## config.mk

```make
export PLATFORM = asap7
export DESIGN_NAME = ps2_host_tx
export DESIGN_NICKNAME = d
export VERILOG_FILES = /design/src/rtl/ps2_pkg.sv /design/src/rtl/ps2_line_sync.sv /design/src/rtl/ps2_host_tx.sv
export SDC_FILE = /design/constraint.sdc
export NUM_CORES = 1
export LEC_CHECK = 0
export BUFFER_PORTS_ARGS = -buffer_cell BUFx4_ASAP7_75t_R
export CORE_ASPECT_RATIO = 1.25
export CORE_MARGIN = 0.75
export CORE_UTILIZATION = 53
export CORNER = TC
export CTS_CLUSTER_DIAMETER = 50
export DETAILED_ROUTE_END_ITERATION = 10
export HOLD_SLACK_MARGIN = 10.0
export PLACE_DENSITY = 0.79
export SYNTH_ARGS = -nofsm -noshare
export SYNTH_HDL_FRONTEND = slang
export SYNTH_SLANG_ARGS = --single-unit
```

## constraint.sdc

```tcl
# times in ps, capacitances in fF
create_clock -name clock -period 367 [get_ports clock]
set_input_delay 36.7 -clock clock [delete_from_list [all_inputs] [get_ports clock]]
set_output_delay 36.7 -clock clock [all_outputs]
set_load 2 [all_outputs]
```

## src/rtl/ps2_pkg.sv

```systemverilog
// rtl/ps2_pkg.sv - shared PS/2 state encoding, command/response bytes and parity helper
package ps2_pkg;

    typedef enum logic [2:0] {
        ST_IDLE,
        ST_INHIBIT,
        ST_REQUEST,
        ST_DATA,
        ST_PARITY,
        ST_STOP,
        ST_ACK,
        ST_WAIT_IDLE
    } tx_state_t;

    localparam logic [7:0] CMD_SET_LEDS = 8'hED;
    localparam logic [7:0] CMD_ECHO     = 8'hEE;
    localparam logic [7:0] CMD_RESET    = 8'hFF;
    localparam logic [7:0] RSP_ACK      = 8'hFA;

    // Odd parity: the parity bit makes the total count of ones odd.
    function automatic logic odd_parity(input logic [7:0] d);
        return ~^d;
    endfunction

endpackage

```

## src/rtl/ps2_line_sync.sv

```systemverilog
// rtl/ps2_line_sync.sv - 2-FF synchronizer for PS/2 clock/data plus clock falling-edge strobe
module ps2_line_sync (
    input  logic clock,
    input  logic reset,
    input  logic ps2_clk_in,
    input  logic ps2_dat_in,
    output logic clk_sync,
    output logic dat_sync,
    output logic fall_edge
);

    logic [1:0] clk_ff;
    logic [1:0] dat_ff;
    logic       clk_prev;

    // Idle lines float high, so reset to 1 to avoid a spurious edge after reset.
    always_ff @(posedge clock) begin
        if (reset) begin
            clk_ff   <= 2'b11;
            dat_ff   <= 2'b11;
            clk_prev <= 1'b1;
        end else begin
            clk_ff   <= {clk_ff[0], ps2_clk_in};
            dat_ff   <= {dat_ff[0], ps2_dat_in};
            clk_prev <= clk_ff[1];
        end
    end

    assign clk_sync  = clk_ff[1];
    assign dat_sync  = dat_ff[1];
    assign fall_edge = clk_prev & ~clk_ff[1];

endmodule

```

## src/rtl/ps2_host_tx.sv

```systemverilog
// rtl/ps2_host_tx.sv - PS/2 host-to-device command byte transmitter over open-drain enables
// Define PS2_HOST_TX_ACK_CHECK_EN to turn a missing device ACK into an error pulse.
module ps2_host_tx #(
    parameter int INHIBIT_CYCLES = 5000,
    parameter int TIMEOUT_CYCLES = 750000
) (
    input  logic       clock,
    input  logic       reset,
    input  logic [7:0] data_in,
    input  logic       send,
    output logic       busy,
    output logic       done,
    output logic       error,
    input  logic       ps2_clk_in,
    input  logic       ps2_dat_in,
    output logic       ps2_clk_oe,
    output logic       ps2_dat_oe
);
    import ps2_pkg::*;

    localparam int MAX_COUNT = (TIMEOUT_CYCLES > INHIBIT_CYCLES) ? TIMEOUT_CYCLES : INHIBIT_CYCLES;
    localparam int CW        = $clog2(MAX_COUNT + 1);
    // The request cycle also holds the clock low, so INHIBIT itself lasts one cycle less.
    localparam logic [CW-1:0] INHIBIT_LAST = CW'(INHIBIT_CYCLES - 2);
    localparam logic [CW-1:0] TIMEOUT_LAST = CW'(TIMEOUT_CYCLES - 1);

    tx_state_t     state;
    logic [7:0]    tx_byte;
    logic          tx_parity;
    logic [2:0]    bit_cnt;
    logic [CW-1:0] cycle_cnt;

    logic clk_sync;
    logic dat_sync;
    logic fall_edge;
    logic line_phase;
    logic lines_idle;
    logic timed_out;

    ps2_line_sync u_line_sync (
        .clock      (clock),
        .reset      (reset),
        .ps2_clk_in (ps2_clk_in),
        .ps2_dat_in (ps2_dat_in),
        .clk_sync   (clk_sync),
        .dat_sync   (dat_sync),
        .fall_edge  (fall_edge)
    );

    assign line_phase = (state == ST_DATA) || (state == ST_PARITY) || (state == ST_STOP) ||
                        (state == ST_ACK) || (state == ST_WAIT_IDLE);
    assign lines_idle = clk_sync & dat_sync;
    assign timed_out  = line_phase && !fall_edge && (cycle_cnt == TIMEOUT_LAST) &&
                        !((state == ST_WAIT_IDLE) && lines_idle);

    always_ff @(posedge clock) begin
        if (reset) begin
            state      <= ST_IDLE;
            tx_byte    <= '0;
            tx_parity  <= 1'b0;
            bit_cnt    <= '0;
            cycle_cnt  <= '0;
            busy       <= 1'b0;
            done       <= 1'b0;
            error      <= 1'b0;
            ps2_clk_oe <= 1'b0;
            ps2_dat_oe <= 1'b0;
        end else begin
            done  <= 1'b0;
            error <= 1'b0;
            if (timed_out) begin
                error      <= 1'b1;
                busy       <= 1'b0;
                ps2_clk_oe <= 1'b0;
                ps2_dat_oe <= 1'b0;
                cycle_cnt  <= '0;
                state      <= ST_IDLE;
            end else begin
                cycle_cnt <= cycle_cnt + CW'(1);
                case (state)
                    ST_IDLE: begin
                        cycle_cnt  <= '0;
                        ps2_clk_oe <= 1'b0;
                        ps2_dat_oe <= 1'b0;
                        if (send) begin
                            tx_byte    <= data_in;
                            tx_parity  <= odd_parity(data_in);
                            bit_cnt    <= '0;
                            busy       <= 1'b1;
                            ps2_clk_oe <= 1'b1;
                            state      <= ST_INHIBIT;
                        end
                    end
                    ST_INHIBIT: begin
                        if (cycle_cnt == INHIBIT_LAST) begin
                            ps2_dat_oe <= 1'b1;
                            cycle_cnt  <= '0;
                            state      <= ST_REQUEST;
                        end
                    end
                    ST_REQUEST: begin
                        ps2_clk_oe <= 1'b0;
                        cycle_cnt  <= '0;
                        state      <= ST_DATA;
                    end
                    ST_DATA: begin
                        if (fall_edge) begin
                            ps2_dat_oe <= ~tx_byte[bit_cnt];
                            bit_cnt    <= bit_cnt + 3'd1;
                            cycle_cnt  <= '0;
                            if (bit_cnt == 3'd7) begin
                                state <= ST_PARITY;
                            end
                        end
                    end
                    ST_PARITY: begin
                        if (fall_edge) begin
                            ps2_dat_oe <= ~tx_parity;
                            cycle_cnt  <= '0;
                            state      <= ST_STOP;
                        end
                    end
                    ST_STOP: begin
                        if (fall_edge) begin
                            ps2_dat_oe <= 1'b0;
                            cycle_cnt  <= '0;
                            state      <= ST_ACK;
                        end
                    end
                    ST_ACK: begin
                        if (fall_edge) begin
                            cycle_cnt <= '0;
`ifdef PS2_HOST_TX_ACK_CHECK_EN
                            if (dat_sync) begin
                                error <= 1'b1;
                                busy  <= 1'b0;
                                state <= ST_IDLE;
                            end else begin
                                state <= ST_WAIT_IDLE;
                            end
`else
                            state <= ST_WAIT_IDLE;
`endif
                        end
                    end
                    ST_WAIT_IDLE: begin
                        if (lines_idle) begin
                            done      <= 1'b1;
                            busy      <= 1'b0;
                            cycle_cnt <= '0;
                            state     <= ST_IDLE;
                        end
                    end
                    default: begin
                        state <= ST_IDLE;
                    end
                endcase
            end
        end
    end

endmodule

```

## asap7_excerpts/config.mk

```make
# Excerpt of asap7/config.mk
# A value set with ?= is a default, which the design's own settings replace.
export DONT_USE_CELLS          = *x1p*_ASAP7* *xp*_ASAP7*
export DONT_USE_CELLS          += SDF* ICG*
export IO_PLACER_H             ?= M4
export IO_PLACER_V             ?= M5
export MIN_ROUTING_LAYER       ?= M2
export MIN_CLK_ROUTING_LAYER   ?= M4
export MAX_ROUTING_LAYER       ?= M7
```

## asap7_excerpts/tech.lef

```lef
# Excerpt of asap7/lef/asap7_tech_1x_201209.lef
LAYER M2
  TYPE ROUTING ;
  DIRECTION HORIZONTAL ;
  WIDTH 0.018 ;
  PITCH 0.045 0.036 ;
END M2
LAYER M3
  TYPE ROUTING ;
  DIRECTION VERTICAL ;
  PITCH 0.036 ;
  WIDTH 0.018 ;
END M3
LAYER M4
  TYPE ROUTING ;
  DIRECTION HORIZONTAL ;
  PITCH 0.048 ;
  WIDTH 0.024 ;
END M4
LAYER M5
  TYPE ROUTING ;
  DIRECTION VERTICAL ;
  PITCH 0.048 ;
  WIDTH 0.024 ;
END M5
LAYER M6
  TYPE ROUTING ;
  DIRECTION HORIZONTAL ;
  PITCH 0.064 ;
  WIDTH 0.032 ;
END M6
LAYER M7
  TYPE ROUTING ;
  DIRECTION VERTICAL ;
  PITCH 0.064 ;
  WIDTH 0.032 ;
  TYPE ROUTING ;
  DIRECTION VERTICAL ;
END M7
# Excerpt of asap7/lef/asap7sc7p5t_28_R_1x_220121a.lef
SITE asap7sc7p5t
  CLASS CORE ;
  SIZE 0.054 BY 0.270 ;
END asap7sc7p5t
```

## asap7_excerpts/setRC.tcl

```tcl
# Excerpt of asap7/setRC.tcl
# kohm/um and fF/um, for estimates until the routed wires are extracted.
set_layer_rc -layer M2 -resistance 4.62311E-02 -capacitance 1.84542E-01
set_layer_rc -layer M3 -resistance 3.63251E-02 -capacitance 1.53955E-01
set_layer_rc -layer M4 -resistance 2.03083E-02 -capacitance 1.89434E-01
set_layer_rc -layer M5 -resistance 1.93005E-02 -capacitance 1.71593E-01
set_layer_rc -layer M6 -resistance 1.18619E-02 -capacitance 1.76146E-01
set_layer_rc -layer M7 -resistance 1.25311E-02 -capacitance 1.47030E-01
set_wire_rc -signal -resistance 3.23151E-02 -capacitance 1.73323E-01
set_wire_rc -clock -resistance 5.13971E-02 -capacitance 1.44549E-01
```

## asap7_excerpts/cells.lib

```liberty
/* An excerpt, not the whole library; the values are those that the flow read. Cells: for some kinds
   of gate, the type with the most total area after synthesis (run 1). Some cells of the worst setup
   path after synthesis (run 1) are included. Delay tables are given for some arcs of that path.
   Where several tables fit an arc's edges, the slowest sets its delay; tables that set no delay on
   this path are left out. The other tables are samples, cut to their first index points. All files
   have the units and conditions of the first. Everything else is left out. */
/* asap7/lib/NLDM/asap7sc7p5t_INVBUF_RVT_TT_nldm_220122.lib.gz */
library (asap7sc7p5t_INVBUF_RVT_TT_nldm_211120) {
  delay_model : table_lookup;
  capacitive_load_unit (1,ff);
  leakage_power_unit : "1pW";
  time_unit : "1ps";
  voltage_unit : "1V";
  nom_temperature : 25;
  nom_voltage : 0.7;
  operating_conditions (PVT_0P7V_25C) {
    process : 1;
    temperature : 25;
    voltage : 0.7;
  }
  lu_table_template (delay_template_7x7_x1) {
    variable_1 : input_net_transition;
    variable_2 : total_output_net_capacitance;
  }
  cell (BUFx6f_ASAP7_75t_R) {
    area : 0.1458;
    pin (Y) {
      direction : output;
      function : "A";
      timing () {
        related_pin : "A";
        timing_sense : positive_unate;
        timing_type : combinational;
        cell_fall (delay_template_7x7_x1) {
          index_1 ("5, 10, 20, 40, 80, 160, 320");
          index_2 ("2.88, 5.76, 11.52, 23.04, 46.08, 92.16, 184.32");
          values ( \
            "15.8558, 18.1043, 21.8641, 28.5753, 41.4033, 66.7055, 117.228", \
            "17.6858, 19.9362, 23.7036, 30.4251, 43.2495, 68.5685, 119.083", \
            "21.2604, 23.4789, 27.2467, 33.9522, 46.7578, 72.028, 122.543", \
            "27.2737, 29.6023, 33.501, 40.2615, 53.0502, 78.4474, 128.971", \
            "35.5785, 38.1133, 42.1747, 49.1103, 61.9839, 87.2891, 137.748", \
            "46.8189, 49.6562, 54.0969, 61.3466, 74.2953, 99.6163, 150.213", \
            "62.2754, 65.5446, 70.569, 78.3292, 91.6669, 116.761, 167" \
          );
        }
      }
    }
    pin (A) {
      direction : input;
      capacitance : 1.20287;
      rise_capacitance : 1.20169;
      fall_capacitance : 1.20287;
    }
  }
}
/* asap7/lib/NLDM/asap7sc7p5t_OA_RVT_TT_nldm_211120.lib.gz */
library (asap7sc7p5t_OA_RVT_TT_nldm_211120) {
  cell (OA211x2_ASAP7_75t_R) {
    area : 0.11664;
    leakage_power () {
      value : 158.446;
    }
    pin (Y) {
      direction : output;
      function : "(A1 * B * C) + (A2 * B * C)";
    }
    pin (A1) {
      direction : input;
      capacitance : 0.488092;
      rise_capacitance : 0.483123;
      fall_capacitance : 0.488092;
    }
    pin (A2) {
      direction : input;
      capacitance : 0.516908;
      rise_capacitance : 0.516651;
      fall_capacitance : 0.516908;
    }
    pin (B) {
      direction : input;
      capacitance : 0.393812;
      rise_capacitance : 0.393812;
      fall_capacitance : 0.387549;
    }
    pin (C) {
      direction : input;
      capacitance : 0.404454;
      rise_capacitance : 0.404454;
      fall_capacitance : 0.395856;
    }
  }
}
/* asap7/lib/NLDM/asap7sc7p5t_SEQ_RVT_TT_nldm_220123.lib */
library (asap7sc7p5t_SEQ_RVT_TT_nldm_220123) {
  power_lut_template (passive_power_template_7x1) {
    variable_1 : input_transition_time;
  }
  cell (DFFHQNx1_ASAP7_75t_R) {
    area : 0.2916;
    leakage_power () {
      value : 229.737;
    }
    pin (QN) {
      direction : output;
      function : "IQN";
    }
    pin (CLK) {
      direction : input;
      capacitance : 0.474736;
      rise_capacitance : 0.474467;
      fall_capacitance : 0.474736;
      internal_power () {
        when : "(!D * !QN)";
        fall_power (passive_power_template_7x1) {
          index_1 ("5, 10");
          values ( \
            "0.573837, 0.570405" \
          );
        }
      }
    }
    pin (D) {
      direction : input;
      capacitance : 0.558822;
      rise_capacitance : 0.558822;
      fall_capacitance : 0.555706;
    }
    ff (IQN,IQNN) {
      clocked_on : "CLK";
      next_state : "!D";
    }
  }
}
/* asap7/lib/NLDM/asap7sc7p5t_SIMPLE_RVT_TT_nldm_211120.lib.gz */
library (asap7sc7p5t_SIMPLE_RVT_TT_nldm_211120) {
  lu_table_template (delay_template_7x7_x1) {
    variable_1 : input_net_transition;
    variable_2 : total_output_net_capacitance;
  }
  cell (AND3x1_ASAP7_75t_R) {
    area : 0.08748;
    leakage_power () {
      value : 100.76;
    }
    pin (Y) {
      direction : output;
      function : "(A * B * C)";
    }
    pin (A) {
      direction : input;
      capacitance : 0.589755;
      rise_capacitance : 0.589102;
      fall_capacitance : 0.589755;
    }
    pin (B) {
      direction : input;
      capacitance : 0.553015;
      rise_capacitance : 0.553015;
      fall_capacitance : 0.541101;
    }
    pin (C) {
      direction : input;
      capacitance : 0.55229;
      rise_capacitance : 0.55229;
      fall_capacitance : 0.539277;
    }
  }
  cell (NAND2x1_ASAP7_75t_R) {
    area : 0.08748;
    leakage_power () {
      value : 91.2355;
    }
    pin (Y) {
      direction : output;
      function : "(!A) + (!B)";
    }
    pin (A) {
      direction : input;
      capacitance : 0.990183;
      rise_capacitance : 0.990183;
      fall_capacitance : 0.953971;
    }
    pin (B) {
      direction : input;
      capacitance : 0.990331;
      rise_capacitance : 0.988843;
      fall_capacitance : 0.990331;
    }
  }
  cell (OR5x1_ASAP7_75t_R) {
    area : 0.11664;
    pin (Y) {
      direction : output;
      function : "(A) + (B) + (C) + (D) + (E)";
      timing () {
        related_pin : "D";
        timing_sense : positive_unate;
        timing_type : combinational;
        cell_fall (delay_template_7x7_x1) {
          index_1 ("5, 10, 20, 40, 80, 160, 320");
          index_2 ("0.72, 1.44, 2.88, 5.76, 11.52, 23.04, 46.08");
          values ( \
            "44.6908, 49.2115, 56.4954, 68.3549, 88.8618, 127.063, 201.907", \
            "45.8259, 50.3696, 57.6235, 69.4994, 90.048, 128.197, 203.048", \
            "47.8468, 52.3726, 59.6515, 71.5095, 92.0576, 130.219, 205.047", \
            "51.3961, 55.9351, 63.1926, 75.0521, 95.6129, 133.757, 208.621", \
            "56.8545, 61.5112, 68.937, 80.9289, 101.544, 139.736, 214.59", \
            "64.6444, 69.4907, 77.1637, 89.4684, 110.467, 149.096, 224.027", \
            "76.0607, 81.3462, 89.5397, 102.439, 123.923, 162.694, 238.036" \
          );
        }
      }
    }
    pin (A) {
      direction : input;
      capacitance : 0.516661;
      rise_capacitance : 0.516661;
      fall_capacitance : 0.515297;
    }
    pin (B) {
      direction : input;
      capacitance : 0.469667;
      rise_capacitance : 0.458156;
      fall_capacitance : 0.469667;
    }
    pin (C) {
      direction : input;
      capacitance : 0.468006;
      rise_capacitance : 0.456165;
      fall_capacitance : 0.468006;
    }
    pin (D) {
      direction : input;
      capacitance : 0.468636;
      rise_capacitance : 0.457041;
      fall_capacitance : 0.468636;
    }
    pin (E) {
      direction : input;
      capacitance : 0.505944;
      rise_capacitance : 0.493509;
      fall_capacitance : 0.505944;
    }
  }
  cell (XNOR2x1_ASAP7_75t_R) {
    area : 0.17496;
    pin (Y) {
      direction : output;
      function : "(A * B) + (!A * !B)";
      timing () {
        related_pin : "B";
        timing_sense : negative_unate;
        timing_type : combinational;
        when : "!A";
        cell_rise (delay_template_7x7_x1) {
          index_1 ("5, 10, 20, 40, 80, 160, 320");
          index_2 ("0.72, 1.44, 2.88, 5.76, 11.52, 23.04, 46.08");
          values ( \
            "10.1242, 13.0372, 18.7106, 29.9087, 52.2029, 96.7051, 185.629", \
            "11.5028, 14.4283, 20.1253, 31.3396, 53.6465, 98.1679, 187.09", \
            "13.9732, 17.0987, 22.7931, 34.0636, 56.2864, 100.843, 189.782", \
            "17.5456, 21.2578, 27.8276, 39.3566, 61.7714, 106.308, 195.071", \
            "22.6463, 27.2954, 35.4204, 49.0913, 72.5696, 117.026, 205.935", \
            "29.7782, 35.7739, 46.3517, 62.8965, 91.4017, 138.868, 228.032", \
            "40.2889, 48.3615, 61.8133, 83.3648, 118.986, 176.064, 270.828" \
          );
        }
      }
    }
    pin (A) {
      direction : input;
      capacitance : 1.51956;
      rise_capacitance : 1.48636;
      fall_capacitance : 1.51956;
    }
    pin (B) {
      direction : input;
      capacitance : 1.51635;
      rise_capacitance : 1.50544;
      fall_capacitance : 1.51635;
    }
  }
}
```

Word level (Yosys, flattened, before mapping) --
Cells that the tools add are included.
Storage, ports and cells: input bits 13, output and inout port bits 5, bits in registers 45, word-level logic and storage cells 96
Operators by class: reductions and logical operators 25, $add $sub $neg 2, equal/unequal tests 18, bitwise operators 7, mux-type cells 30, order comparisons 1
Operators with widths (number):
- 20-bit one-hot mux with 4 select lines | 1
- 20-bit two-way mux | 3
- 3-bit two-way mux | 10
- 3-bit one-hot mux with 8 select lines | 1
- 20-bit by 1-bit adder with 20-bit output (second input constant) | 1
- 20-bit by 13-bit equality test with 1-bit output (second input constant) | 1
- 20-bit equality test (second input constant) | 1
- 3-bit equality test (second input constant) | 5
- 2-bit != test (second input constant) | 7
- 1-bit two-way mux | 10
- 8-bit AND reduction | 1
- 8-bit XNOR reduction | 1
- 3-bit by 2-bit equality test with 1-bit output (second input constant) | 2
- 3-bit one-hot mux with 2 select lines | 1
- 3-bit AND reduction | 2
- 2-bit nonzero test | 3
- 1-bit NOT | 5
- 1-bit one-hot mux with 5 select lines | 1
- 5-bit AND reduction | 1
- 5-bit nonzero test | 1
- 1-bit logical AND | 4
- 1-bit logical OR | 4
- 3-bit by 4-bit < comparator with 1-bit output (second input constant) | 1
- 1-bit one-hot mux with 2 select lines | 2
- other kinds (11) | 14

Logic depth before layout (Yosys ltp) --
Gate-level depths: netlist (run 1).
depth in word-level cells 10, depth in mapped cells 7, gate-level depth less buffers 5

Modules after synthesis --
From an unflattened synthesis (run 1), not the netlist that was laid out.
Second synthesis, totals: cell total of the unflattened synthesis 245, area, all modules 32.557 um2
By module, submodules not included:
- ps2_host_tx | area an instance 29.933 um2, seq. area each 11.664 um2, times used 1, cells each 231
- ps2_line_sync | area an instance 2.624 um2, seq. area each 1.458 um2, times used 1, cells each 14

Worst setup path after synthesis (run 1) --
No wires, ideal clock.
kind register to register, start register cycle_cnt[1], end register cycle_cnt[19], path buffers 1, clock period less this slack 314.9 ps, data arrival time 299.9 ps, setup time 15.0 ps, slack 52.1 ps, data required time 352.0 ps, stages on the path, launching flop included 7, cells stage by stage DFFHQNx1 -> OR5x1 -> OR5x1 -> BUFx6f -> OR5x1 -> XNOR2x1 -> AND2x4
On the way: word-level cells in the longest chain between the ends 4, elaborated cells between the ends (all ways) 10, those cells by class add/sub (1); eq/ne (2); mux (4); reduce/logical (3)
Ends and longest elaborated chain:
- start, declared | RTL line ps2_host_tx.sv:31 | logic [CW-1:0] cycle_cnt;
- start signal, assigned | RTL line ps2_host_tx.sv:79 | cycle_cnt <= cycle_cnt + CW'(1);
- parallel branches: the longest is 4 deep, another holds 20-bit by 1-bit adder with 20-bit output
Parallel ways; which one is timed is not known. A chain may end at the register's enable or synchronous reset.

Worst setup path in the final report (run 1) --
start register cycle_cnt[0], end register cycle_cnt[19]
The elaborated chain is that of the path after synthesis.

Use of the excerpt's cells after synthesis (run 1) --
Instances and area:
- DFFHQNx1 | number 45, area of all instances 13.122 um2
- NAND2x1 | number 30, area of all instances 2.624 um2
- OA211x2 | number 21, area of all instances 2.449 um2
- AND3x1 | number 22, area of all instances 1.925 um2
- OR5x1 | number 5, area of all instances 0.583 um2
- XNOR2x1 | number 1, area of all instances 0.175 um2
- BUFx6f | number 1, area of all instances 0.146 um2
- other types (23) | number 129, area of all instances 11.941 um2
- all cells | number 254, area of all instances 32.965 um2

Cell delays on the worst setup path before layout (run 1) --
No wires, ideal clock.
Start of the path: kind register to register, clock arrival at the launching flip-flop 0.0 ps
Arcs:
- DFFHQNx1 | arc CLK -> QN, transitions rise -> fall, slew at the input 0.0 ps, fanout 6, load capacitance 4.49 fF, cell delay 64.1 ps, output arrival 64.1 ps
- OR5x1 | arc D -> Y, transitions fall -> fall, slew at the input 45.1 ps, fanout 6, load capacitance 3.64 fF, cell delay 67.1 ps, output arrival 131.2 ps
- OR5x1 | arc D -> Y, transitions fall -> fall, slew at the input 36.6 ps, fanout 1, load capacitance 1.20 fF, cell delay 53.8 ps, output arrival 185.0 ps
- BUFx6f | arc A -> Y, transitions fall -> fall, slew at the input 20.0 ps, fanout 10, load capacitance 6.27 fF, cell delay 23.8 ps, output arrival 208.8 ps
- OR5x1 | arc E -> Y, transitions fall -> fall, slew at the input 11.9 ps, fanout 2, load capacitance 2.06 fF, cell delay 54.5 ps, output arrival 263.4 ps
- XNOR2x1 | arc B -> Y, transitions fall -> rise, slew at the input 26.1 ps, fanout 1, load capacitance 0.99 fF, cell delay 16.3 ps, output arrival 279.7 ps
- AND2x4 | arc B -> Y, transitions rise -> rise, slew at the input 19.2 ps, fanout 1, load capacitance 0.56 fF, cell delay 20.3 ps, output arrival 299.9 ps
End of the path: data arrival time 299.9 ps, data required time 352.0 ps, slack 52.1 ps

==> impl_metrics.env, run 1 <==
export IMPL_io_pins=18
export IMPL_rsz0062_at_grt="no"
export IMPL_fillers=322
export IMPL_fin_util_pct=61.5
export IMPL_syn_inst=254
export IMPL_cts_sinks=45
export IMPL_p_leak_nw=32.1
export IMPL_n_antenna_cell=0
export IMPL_ys_ff_latch=45
export IMPL_rows=32
export IMPL_grt_use_total_pct=7.61
export IMPL_cts_buffers=5
export IMPL_place_gp_congestion=0.558
export IMPL_finalSetupViolCount=0
export IMPL_yosys_area_top_type="DFFHQNx1"
export IMPL_die_width_um=8.55
export IMPL_peakVddDrop_mv=2.57
export IMPL_vias=2228
export IMPL_r2r_start="cycle_cnt[0]"
export IMPL_tightest_slew_ps=123
export IMPL_cts_tree="built"
export IMPL_synth_top_area_share_pct=39.8
export IMPL_syn_area_per_cell_sq_um=0.130
export IMPL_io_buffers=17
export IMPL_cts_root_buffer="BUFx2"
export IMPL_pwr_density_cell_nw_per_um2=11800
export IMPL_min_delay_path_class="in -> reg"
export IMPL_setup_tns_ps=0
export IMPL_hpwl_um=381
export IMPL_grt_pass1_wl_um=892
export IMPL_ys_top_cells_by_area="DFFHQNx1, NAND2x1, OA211x2"
export IMPL_whs_path_depth=3
export IMPL_fin_crit_ps=344
export IMPL_nNetsFinal=286
export IMPL_power_uw=441
export IMPL_grt_max_degree=21
export IMPL_clk_latency_ps=58
export IMPL_fin_area_sq_um=37.3
export IMPL_drt_first_pass_iters=3
export IMPL_outcome="finished, final reports clean"
export IMPL_min_from="reset"
export IMPL_grt_pass1_vias=2087
export IMPL_worstPathArrival_ps=392
export IMPL_max_cap_violations=0
export IMPL_maxSlewHeadroom_pct=61.5
export IMPL_max_freq_mhz=2910
export IMPL_end_kind="flop"
export IMPL_synth_cell_types=30
export IMPL_hold_viol=0
export IMPL_coreArea_sq_um=60.7
export IMPL_holdPathEnd="done"
export IMPL_area_delta_synth_final_pct=13.1
export IMPL_startpoint_type="flop"
export IMPL_cts_path_max_buffers=2
export IMPL_drt_iter0_markers=41
export IMPL_drc=0
export IMPL_htreeDepth=2
export IMPL_fin_skew_ps=6.95
export IMPL_wl_per_cell_um=1.55
export IMPL_netlist_area_sq_um=33.0
export IMPL_ant_nets=0
export IMPL_die_area_sq_um=88.3
export IMPL_drive_gt1_share_pct=31.8
export IMPL_post_cts_setup_buffers=0
export IMPL_critPathMaxFanout=10
export IMPL_cp_startpoint="cycle_cnt[0]"
export IMPL_fp_dieH_um=10.3
export IMPL_drv_slew=0
export IMPL_initial_utilization_pct=54.4
export IMPL_layout_commonest_cell="DFFHQNx1"
export IMPL_r2r_end="cycle_cnt[19]"
export IMPL_finalCritPeriodShare_pct=93.7
export IMPL_path_clk_slew_ps=45
export IMPL_viasPerCell=6.59
export IMPL_routed_wl_um=524
export IMPL_crit_type="reg -> reg"
export IMPL_rrSetupSlack_ps=23
export IMPL_required_ps=415
export IMPL_rr_worst_depth=5
export IMPL_place_area_sq_um=35.7
export IMPL_seq_area_frac_synth_pct=39.8
export IMPL_grt_ovfl_total=0
export IMPL_final_cell_mix="DFFHQNx1, NAND2x1, INVx1"
export IMPL_syn_num_nets=267
export IMPL_yosysWarningCount=1
[state kept, by name (all words and copies together), names as in the netlist]
name,flops
busy,1
bit_cnt,3
tx_parity,1
u_line_sync.clk_prev,1
tx_byte,8
cycle_cnt,20
u_line_sync.clk_ff,2
ps2_clk_oe,1
done,1
u_line_sync.dat_ff,2
state,3
ps2_dat_oe,1
error,1
[how the worst max path moves through the flow]
| stage | slack (ps) | endpoint | cells past startpoint |
|---|---|---|---|
| after global routing | 15 | cycle_cnt[19] | 5 |
| after global placement | 36 | cycle_cnt[19] | 5 |
| final | 23 | cycle_cnt[19] | 5 |
| after floorplan | 52 | cycle_cnt[19] | 6 |
| after detailed placement | 31 | cycle_cnt[19] | 5 |
| after CTS | 26 | cycle_cnt[19] | 5 |
[kinds of logic after synthesis]
kind of cell / synth area share [%]
and+or+nand+nor: 32.4
buffers and inverters: 7.25
xor gates and xnor gates: 4.42
DFF: 39.8
AOI/OAI and AO/OA: 16.1
[cells in the mapped netlist (all sizes together)]
cell type,count
DFFHQN,45
NAND2,30
INV,28
AND3,22
OA211,21
BUF,15
OR2,13
OR4,13
OR3,9
XNOR2,8
AO21,7
NOR2,7
AND4,6
OR5,5
AND2,4
AND5,3
AOI211,3
OA21,3
AOI21,2
OA31,2
OAI21,2
AO22,1
AO31,1
AOI22,1
NAND3,1
NOR3,1
XOR2,1
[worst max-delay path, stage by stage (launching register included)]
cell	delay, ps
DFFHQNx1	81
OR5x1	69
OR5x1	82
OR5x1	63
XNOR2x1	17
AND2x4	20
[layout make-up]
| cell class | instances | area [sq um] | area share (%) |
|---|---|---|---|
| Tap cell | 64 | 1.87 | 5.00 |
| Timing Repair Buffer | 27 | 2.51 | 6.72 |
| Clock inverter | 1 | 0.117 | 0.313 |
| Inverter | 28 | 1.22 | 3.28 |
| Sequential cell | 45 | 13.1 | 35.2 |
| Clock buffer | 7 | 1.01 | 2.70 |
| Multi-Input combinational cell | 166 | 17.5 | 46.8 |
[where the power goes]
part	switching, mW	internal [mW]
registers	0.0169	0.176
logic	0.0702	0.0719
clock network	0.0515	0.0542
total	0.139	0.302
[per-layer routing]
layer	up-vias	track usage [%]	routed length, um
M6	0	0	0
M1	922	-	-
M5	0	2.71	14
M2	1193	15.3	200
M3	94	16.8	285
M7	-	0	0
M4	19	1.78	24
[metrics by stage]
| stage | instances | hold WS, ps | setup slack, ps |
|---|---|---|---|
| detailed placement | 323 | 46.3 | 31.4 |
| CTS | 337 | 10.3 | 26.4 |
| finish | 338 | 14.5 | 23.1 |
| global route | 338 | 11.9 | 14.6 |
| floorplan | 254 | 45.7 | 52.1 |
| global placement | 323 | 46.3 | 36.0 |
[repair_timing]
action                                 4_1_cts  5_1_grt
endpoints found under the hold margin        6        1
hold buffers                                 6        1
resized for setup                            0        0
Power figures use the tool's default switching activity.
==> run 2, diff against run 1 <==
--- a/config.mk
+++ b/config.mk
@@ -5,15 +5,17 @@
 export SDC_FILE = /design/constraint.sdc
 export NUM_CORES = 1
 export LEC_CHECK = 0
-export BUFFER_PORTS_ARGS = -buffer_cell BUFx4_ASAP7_75t_R
+export CELL_PAD_IN_SITES_DETAIL_PLACEMENT = 1
+export CELL_PAD_IN_SITES_GLOBAL_PLACEMENT = 2
 export CORE_ASPECT_RATIO = 1.25
 export CORE_MARGIN = 0.75
-export CORE_UTILIZATION = 53
+export CORE_UTILIZATION = 42
 export CORNER = TC
 export CTS_CLUSTER_DIAMETER = 50
 export DETAILED_ROUTE_END_ITERATION = 10
+export DONT_BUFFER_PORTS = 1
 export HOLD_SLACK_MARGIN = 10.0
-export PLACE_DENSITY = 0.79
+export PLACE_DENSITY = 0.87
 export SYNTH_ARGS = -nofsm -noshare
 export SYNTH_HDL_FRONTEND = slang
 export SYNTH_SLANG_ARGS = --single-unit
==> impl_metrics.env, run 2 (synthesized netlist as in run 1, its figures left out) <==
export IMPL_outcome="finished, final reports clean"
export IMPL_layout_commonest_cell="DFFHQNx1"
export IMPL_grt_max_degree=21
export IMPL_min_delay_path_class="in -> reg"
export IMPL_io_pins=18
export IMPL_final_cell_mix="DFFHQNx1, NAND2x1, INVx1"
export IMPL_setup_ws_ps=43.5
export IMPL_cpMaxStageDelayCell="OR5x1"
export IMPL_drive_gt1_share_pct=32.2
export IMPL_fp_dieH_um=11.4
export IMPL_fin_cells=348
export IMPL_rows=36
export IMPL_drc=0
export IMPL_grt_pass1_wl_mm=1.00
export IMPL_finalSetupViolCount=0
export IMPL_p_leak_nw=31.5
export IMPL_finalCritPeriodShare_pct=88.1
export IMPL_clk_latency_ps=58
export IMPL_reg_top3="cycle_cnt x20, tx_byte x8"
export IMPL_pwr_density_cell_nw_per_um2=11700
export IMPL_pwr_share_comb_pct=34.7
export IMPL_crit_top_cell="OR5x1"
export IMPL_ant_nets=0
export IMPL_post_cts_setup_buffers=0
export IMPL_max_cap_violations=0
export IMPL_grt_ovfl_total=0
export IMPL_hpwl_um=430
export IMPL_worstPathCellList="OR5x1 > OR5x1 > OR5x1 > XNOR2x1 > AND2x4"
export IMPL_rsz0062_at_grt="no"
export IMPL_dp_cells=319
export IMPL_cp_num_cells=5
export IMPL_nNetsFinal=288
export IMPL_critPathMaxFanout=10
export IMPL_peakVddDrop_mv=2.67
export IMPL_switchingPower_uw=142
export IMPL_power_uw=435
export IMPL_drv_slew=0
export IMPL_area_delta_synth_final_pct=12.6
export IMPL_fin_area_sq_um=37.1
export IMPL_die_width_um=9.42
export IMPL_cts_path_max_buffers=2
export IMPL_path_clk_slew_ps=46
export IMPL_whs_ps=15.6
export IMPL_viasPerCell=6.40
export IMPL_tightest_slew_ps=127
export IMPL_rr_worst_depth=5
export IMPL_pre_cts_slack_ps=45.1
export IMPL_fin_skew_ps=6.71
export IMPL_grt_use_total_pct=7.13
export IMPL_initial_utilization_pct=43.0
export IMPL_p_sw_share_pct=32.6
export IMPL_cts_sinks=45
export IMPL_whs_path_depth=3
export IMPL_io_buffers=0
export IMPL_cts_root_buffer="BUFx2"
export IMPL_critPathTopFamily="simple AND/OR/NAND/NOR gates"
export IMPL_coreArea_sq_um=76.6
export IMPL_place_area_sq_um=34.6
export IMPL_wl_per_cell_um=1.76
export IMPL_cts_tree="built"
export IMPL_slowest_delay_ps=82
export IMPL_drt_iter0_markers=42
export IMPL_fin_util_pct=48.4
export IMPL_max_freq_mhz=3090
export IMPL_largest_reg_flops=20
export IMPL_wl_m4_um=22
export IMPL_worstPathArrival_ps=371
export IMPL_htreeDepth=2
export IMPL_maxSlewHeadroom_pct=60.3
export IMPL_die_area_sq_um=107
export IMPL_routed_wl_um=611
export IMPL_power_frac_seq_pct=43.2
export IMPL_crit_type="reg -> reg"
export IMPL_fin_crit_ps=323
export IMPL_startpoint_type="flop"
export IMPL_place_gp_congestion=0.550
export IMPL_grt_pass1_vias=2212
export IMPL_end_kind="flop"
export IMPL_wl_m3_um=324
export IMPL_p_int_uw=293
export IMPL_n_antenna_cell=0
export IMPL_drt_first_pass_iters=4
export IMPL_cts_buffers=5
export IMPL_required_ps=415
export IMPL_setup_tns_ps=0
export IMPL_pwr_share_clk_pct=22.0
export IMPL_path_buf_inv=0
export IMPL_vias=2226
export IMPL_regMostFlops="cycle_cnt"
export IMPL_hold_viol=0
export IMPL_wl_m2_um=247
export IMPL_fillers=530
-- run 2: path summary, 6_finish.rpt --
path                    startpoint                     to  slack (ps)
max reg2reg           cycle_cnt[1]          cycle_cnt[19]          44
max                   cycle_cnt[1]          cycle_cnt[19]          44
min                          reset           cycle_cnt[5]          16
min reg2reg  u_line_sync.dat_ff[0]  u_line_sync.dat_ff[1]          42
-- run 2: cell type report --
type | instances | area [sq um] | area share (%)
multi-input cells | 166 | 17.5 | 47.0
well taps | 72 | 2.10 | 5.66
clock buffers | 6 | 0.802 | 2.16
repair buffers | 29 | 2.23 | 6.01
inverters | 28 | 1.22 | 3.30
clock inverters | 2 | 0.175 | 0.472
flip-flops and latches | 45 | 13.1 | 35.4
-- run 2: repair_timing --
item                      in CTS  in global routing
hold endpoints to repair      17                  5
resized for setup              0                  0
hold buffers                  16                  5
-- run 2: worst min-delay path, delay by kind of cell --
kind	cells	cell delay (ps)
simple gates	1	22
compound gates	1	6
buf+inv	1	28
-- run 2: layer usage --
metal	global-route usage [%]	up-vias	part of all wire (%)
M7	0	-	0
M6	0	0	0
M5	2.04	0	2.8
M4	1.88	15	3.6
M3	15.1	60	53
M2	15.5	1225	40
M1	-	926	-
-- run 2: power groups by stage --
stage / Clock [mW] / Combinational (mW) / Sequential, mW
floorplan: 0 / 0.127 / 0.194
global placement: 0 / 0.142 / 0.195
detailed placement: 0 / 0.142 / 0.195
CTS: 0.0975 / 0.150 / 0.188
global route: 0.103 / 0.159 / 0.189
finish: 0.0958 / 0.151 / 0.188
==> run 3, diff against run 2 <==
--- a/config.mk
+++ b/config.mk
@@ -15,7 +15,7 @@
 export DETAILED_ROUTE_END_ITERATION = 10
 export DONT_BUFFER_PORTS = 1
 export HOLD_SLACK_MARGIN = 10.0
-export PLACE_DENSITY = 0.87
+export PLACE_DENSITY = 0.89
 export SYNTH_ARGS = -nofsm -noshare
 export SYNTH_HDL_FRONTEND = slang
 export SYNTH_SLANG_ARGS = --single-unit
==> impl_metrics.env, run 3 (synthesized netlist as in run 1, its figures left out) <==
export IMPL_drv_slew=0
export IMPL_place_gp_congestion=0.550
export IMPL_r2r_end="cycle_cnt[19]"
export IMPL_power_uw=455
export IMPL_crit_end="cycle_cnt[19]"
export IMPL_max_cap_violations=0
export IMPL_r2r_start="cycle_cnt[1]"
export IMPL_initial_utilization_pct=43.0
export IMPL_worstPathArrival_ps=391
export IMPL_viasPerCell=6.64
export IMPL_fin_crit_ps=344
export IMPL_htreeDepth=2
export IMPL_wl_m2_um=241
export IMPL_io_buffers=0
export IMPL_rrSetupSlack_ps=23
export IMPL_fp_dieH_um=11.4
export IMPL_grt_pass1_vias=2146
export IMPL_cts_root_buffer="BUFx2"
export IMPL_cts_tree="built"
export IMPL_min_from="reset"
export IMPL_drt_iter0_markers=49
export IMPL_grt_pass1_wl_um=975
export IMPL_startpoint_type="flop"
export IMPL_dp_cells=316
export IMPL_cp_startpoint="cycle_cnt[1]"
export IMPL_largest_reg_flops=20
export IMPL_grt_max_degree=21
export IMPL_setup_tns_ps=0
export IMPL_wl_m3_um=317
export IMPL_maxSlewHeadroom_pct=59.6
export IMPL_routed_wl_um=607
export IMPL_hold_viol=0
export IMPL_cts_buffers=5
export IMPL_drive_gt1_share_pct=31.3
export IMPL_path_clk_slew_ps=43
export IMPL_peakVddDrop_mv=2.86
export IMPL_layout_commonest_cell="DFFHQNx1"
export IMPL_final_cell_mix="DFFHQNx1, NAND2x1, INVx1"
export IMPL_ant_nets=0
export IMPL_max_freq_mhz=2910
export IMPL_finalCritPeriodShare_pct=93.7
export IMPL_io_pins=18
export IMPL_vias=2285
export IMPL_rr_worst_depth=5
export IMPL_n_antenna_cell=0
export IMPL_wl_m4_um=29
export IMPL_die_width_um=9.42
export IMPL_drt_first_pass_iters=4
export IMPL_nNetsFinal=284
export IMPL_p_leak_nw=31.5
export IMPL_reg_top3="cycle_cnt x20, tx_byte x8"
export IMPL_regMostFlops="cycle_cnt"
export IMPL_fin_skew_ps=6.97
export IMPL_outcome="finished, final reports clean"
export IMPL_rsz0062_at_grt="no"
export IMPL_whs_ps=11.7
export IMPL_rows=36
export IMPL_grt_use_total_pct=7.05
export IMPL_area_delta_synth_final_pct=12.6
export IMPL_pwr_density_cell_nw_per_um2=12300
export IMPL_tightest_slew_ps=129
export IMPL_min_delay_path_class="in -> reg"
export IMPL_grt_ovfl_total=0
export IMPL_fin_cells=344
export IMPL_clk_latency_ps=58
export IMPL_coreArea_sq_um=76.6
export IMPL_finalSetupViolCount=0
export IMPL_required_ps=414
export IMPL_crit_type="reg -> reg"
export IMPL_end_kind="flop"
export IMPL_drc=0
export IMPL_die_area_sq_um=107
export IMPL_critPathMaxFanout=10
export IMPL_cts_sinks=45
export IMPL_hpwl_um=421
export IMPL_cts_path_max_buffers=2
export IMPL_wl_per_cell_um=1.76
==> run 3: cell types whose count changed in the layout (fill, tap and decap cells not counted) <==
cell    before  now
BUFx3        8    5
BUFx24       1    2
INVx3        1    0
INVx5        1    0
==> run 3: where the power goes <==
group	switching [mW]	leakage, nW	internal (mW)
Sequential	0.0151	9.95	0.176
Clock	0.0495	1.84	0.0704
Combinational	0.0729	19.7	0.0712
Total	0.137	31.5	0.318
==> run 3: stage by stage <==
step	setup slack [ps]	util, %	cell area [sq um]
floorplan	52.1	-	33.0
global placement	33.7	44.8	34.3
detailed placement	29.8	44.8	34.3
CTS	23.5	47.9	36.7
global route	15.2	48.4	37.1
finish	23.3	48.4	37.1
==> run 3: worst min path at each step <==
stage	depth (start not counted)	slack, ps	endpoint
6_report	2	12	u_line_sync.dat_ff[1]
5_1_grt	2	11	tx_byte[3]
4_1_cts	2	10	u_line_sync.dat_ff[1]
3_5_place_dp	1	36	done
3_3_place_gp	1	37	done
2_1_floorplan	1	46	u_line_sync.clk_ff[1]
==> run 3: worst max-delay path, stage by stage (launching register included) <==
cell	delay, ps
DFFHQNx1	79
OR5x1	70
OR5x1	81
OR5x1	64
XNOR2x1	17
AND2x4	21
==> run 3: per-layer routing <==
metal	GRT usage, %	vias up	share of wire [%]
M7	0	-	0
M6	0	0	0
M5	2.46	0	3.0
M4	2.10	19	4.8
M3	14.4	85	52
M2	15.3	1264	40
M1	-	917	-
==> run 3: layout make-up <==
type / count / area, sq um
Clock buffer: 8 / 1.31
Tap cell: 72 / 2.10
Timing Repair Buffer: 25 / 1.90
Sequential cell: 45 / 13.1
Inverter: 28 / 1.22
Multi-Input combinational cell: 166 / 17.5
Fill cell: 510 / 39.5
==> run 3: timing repair <==
| action | in CTS | in global routing |
|---|---|---|
| gates resized for setup | 0 | 0 |
| setup endpoints to repair | 0 | 0 |
| endpoints found under the hold margin | 14 | 6 |
| hold buffers | 14 | 6 |
| setup buffers | 0 | 0 |
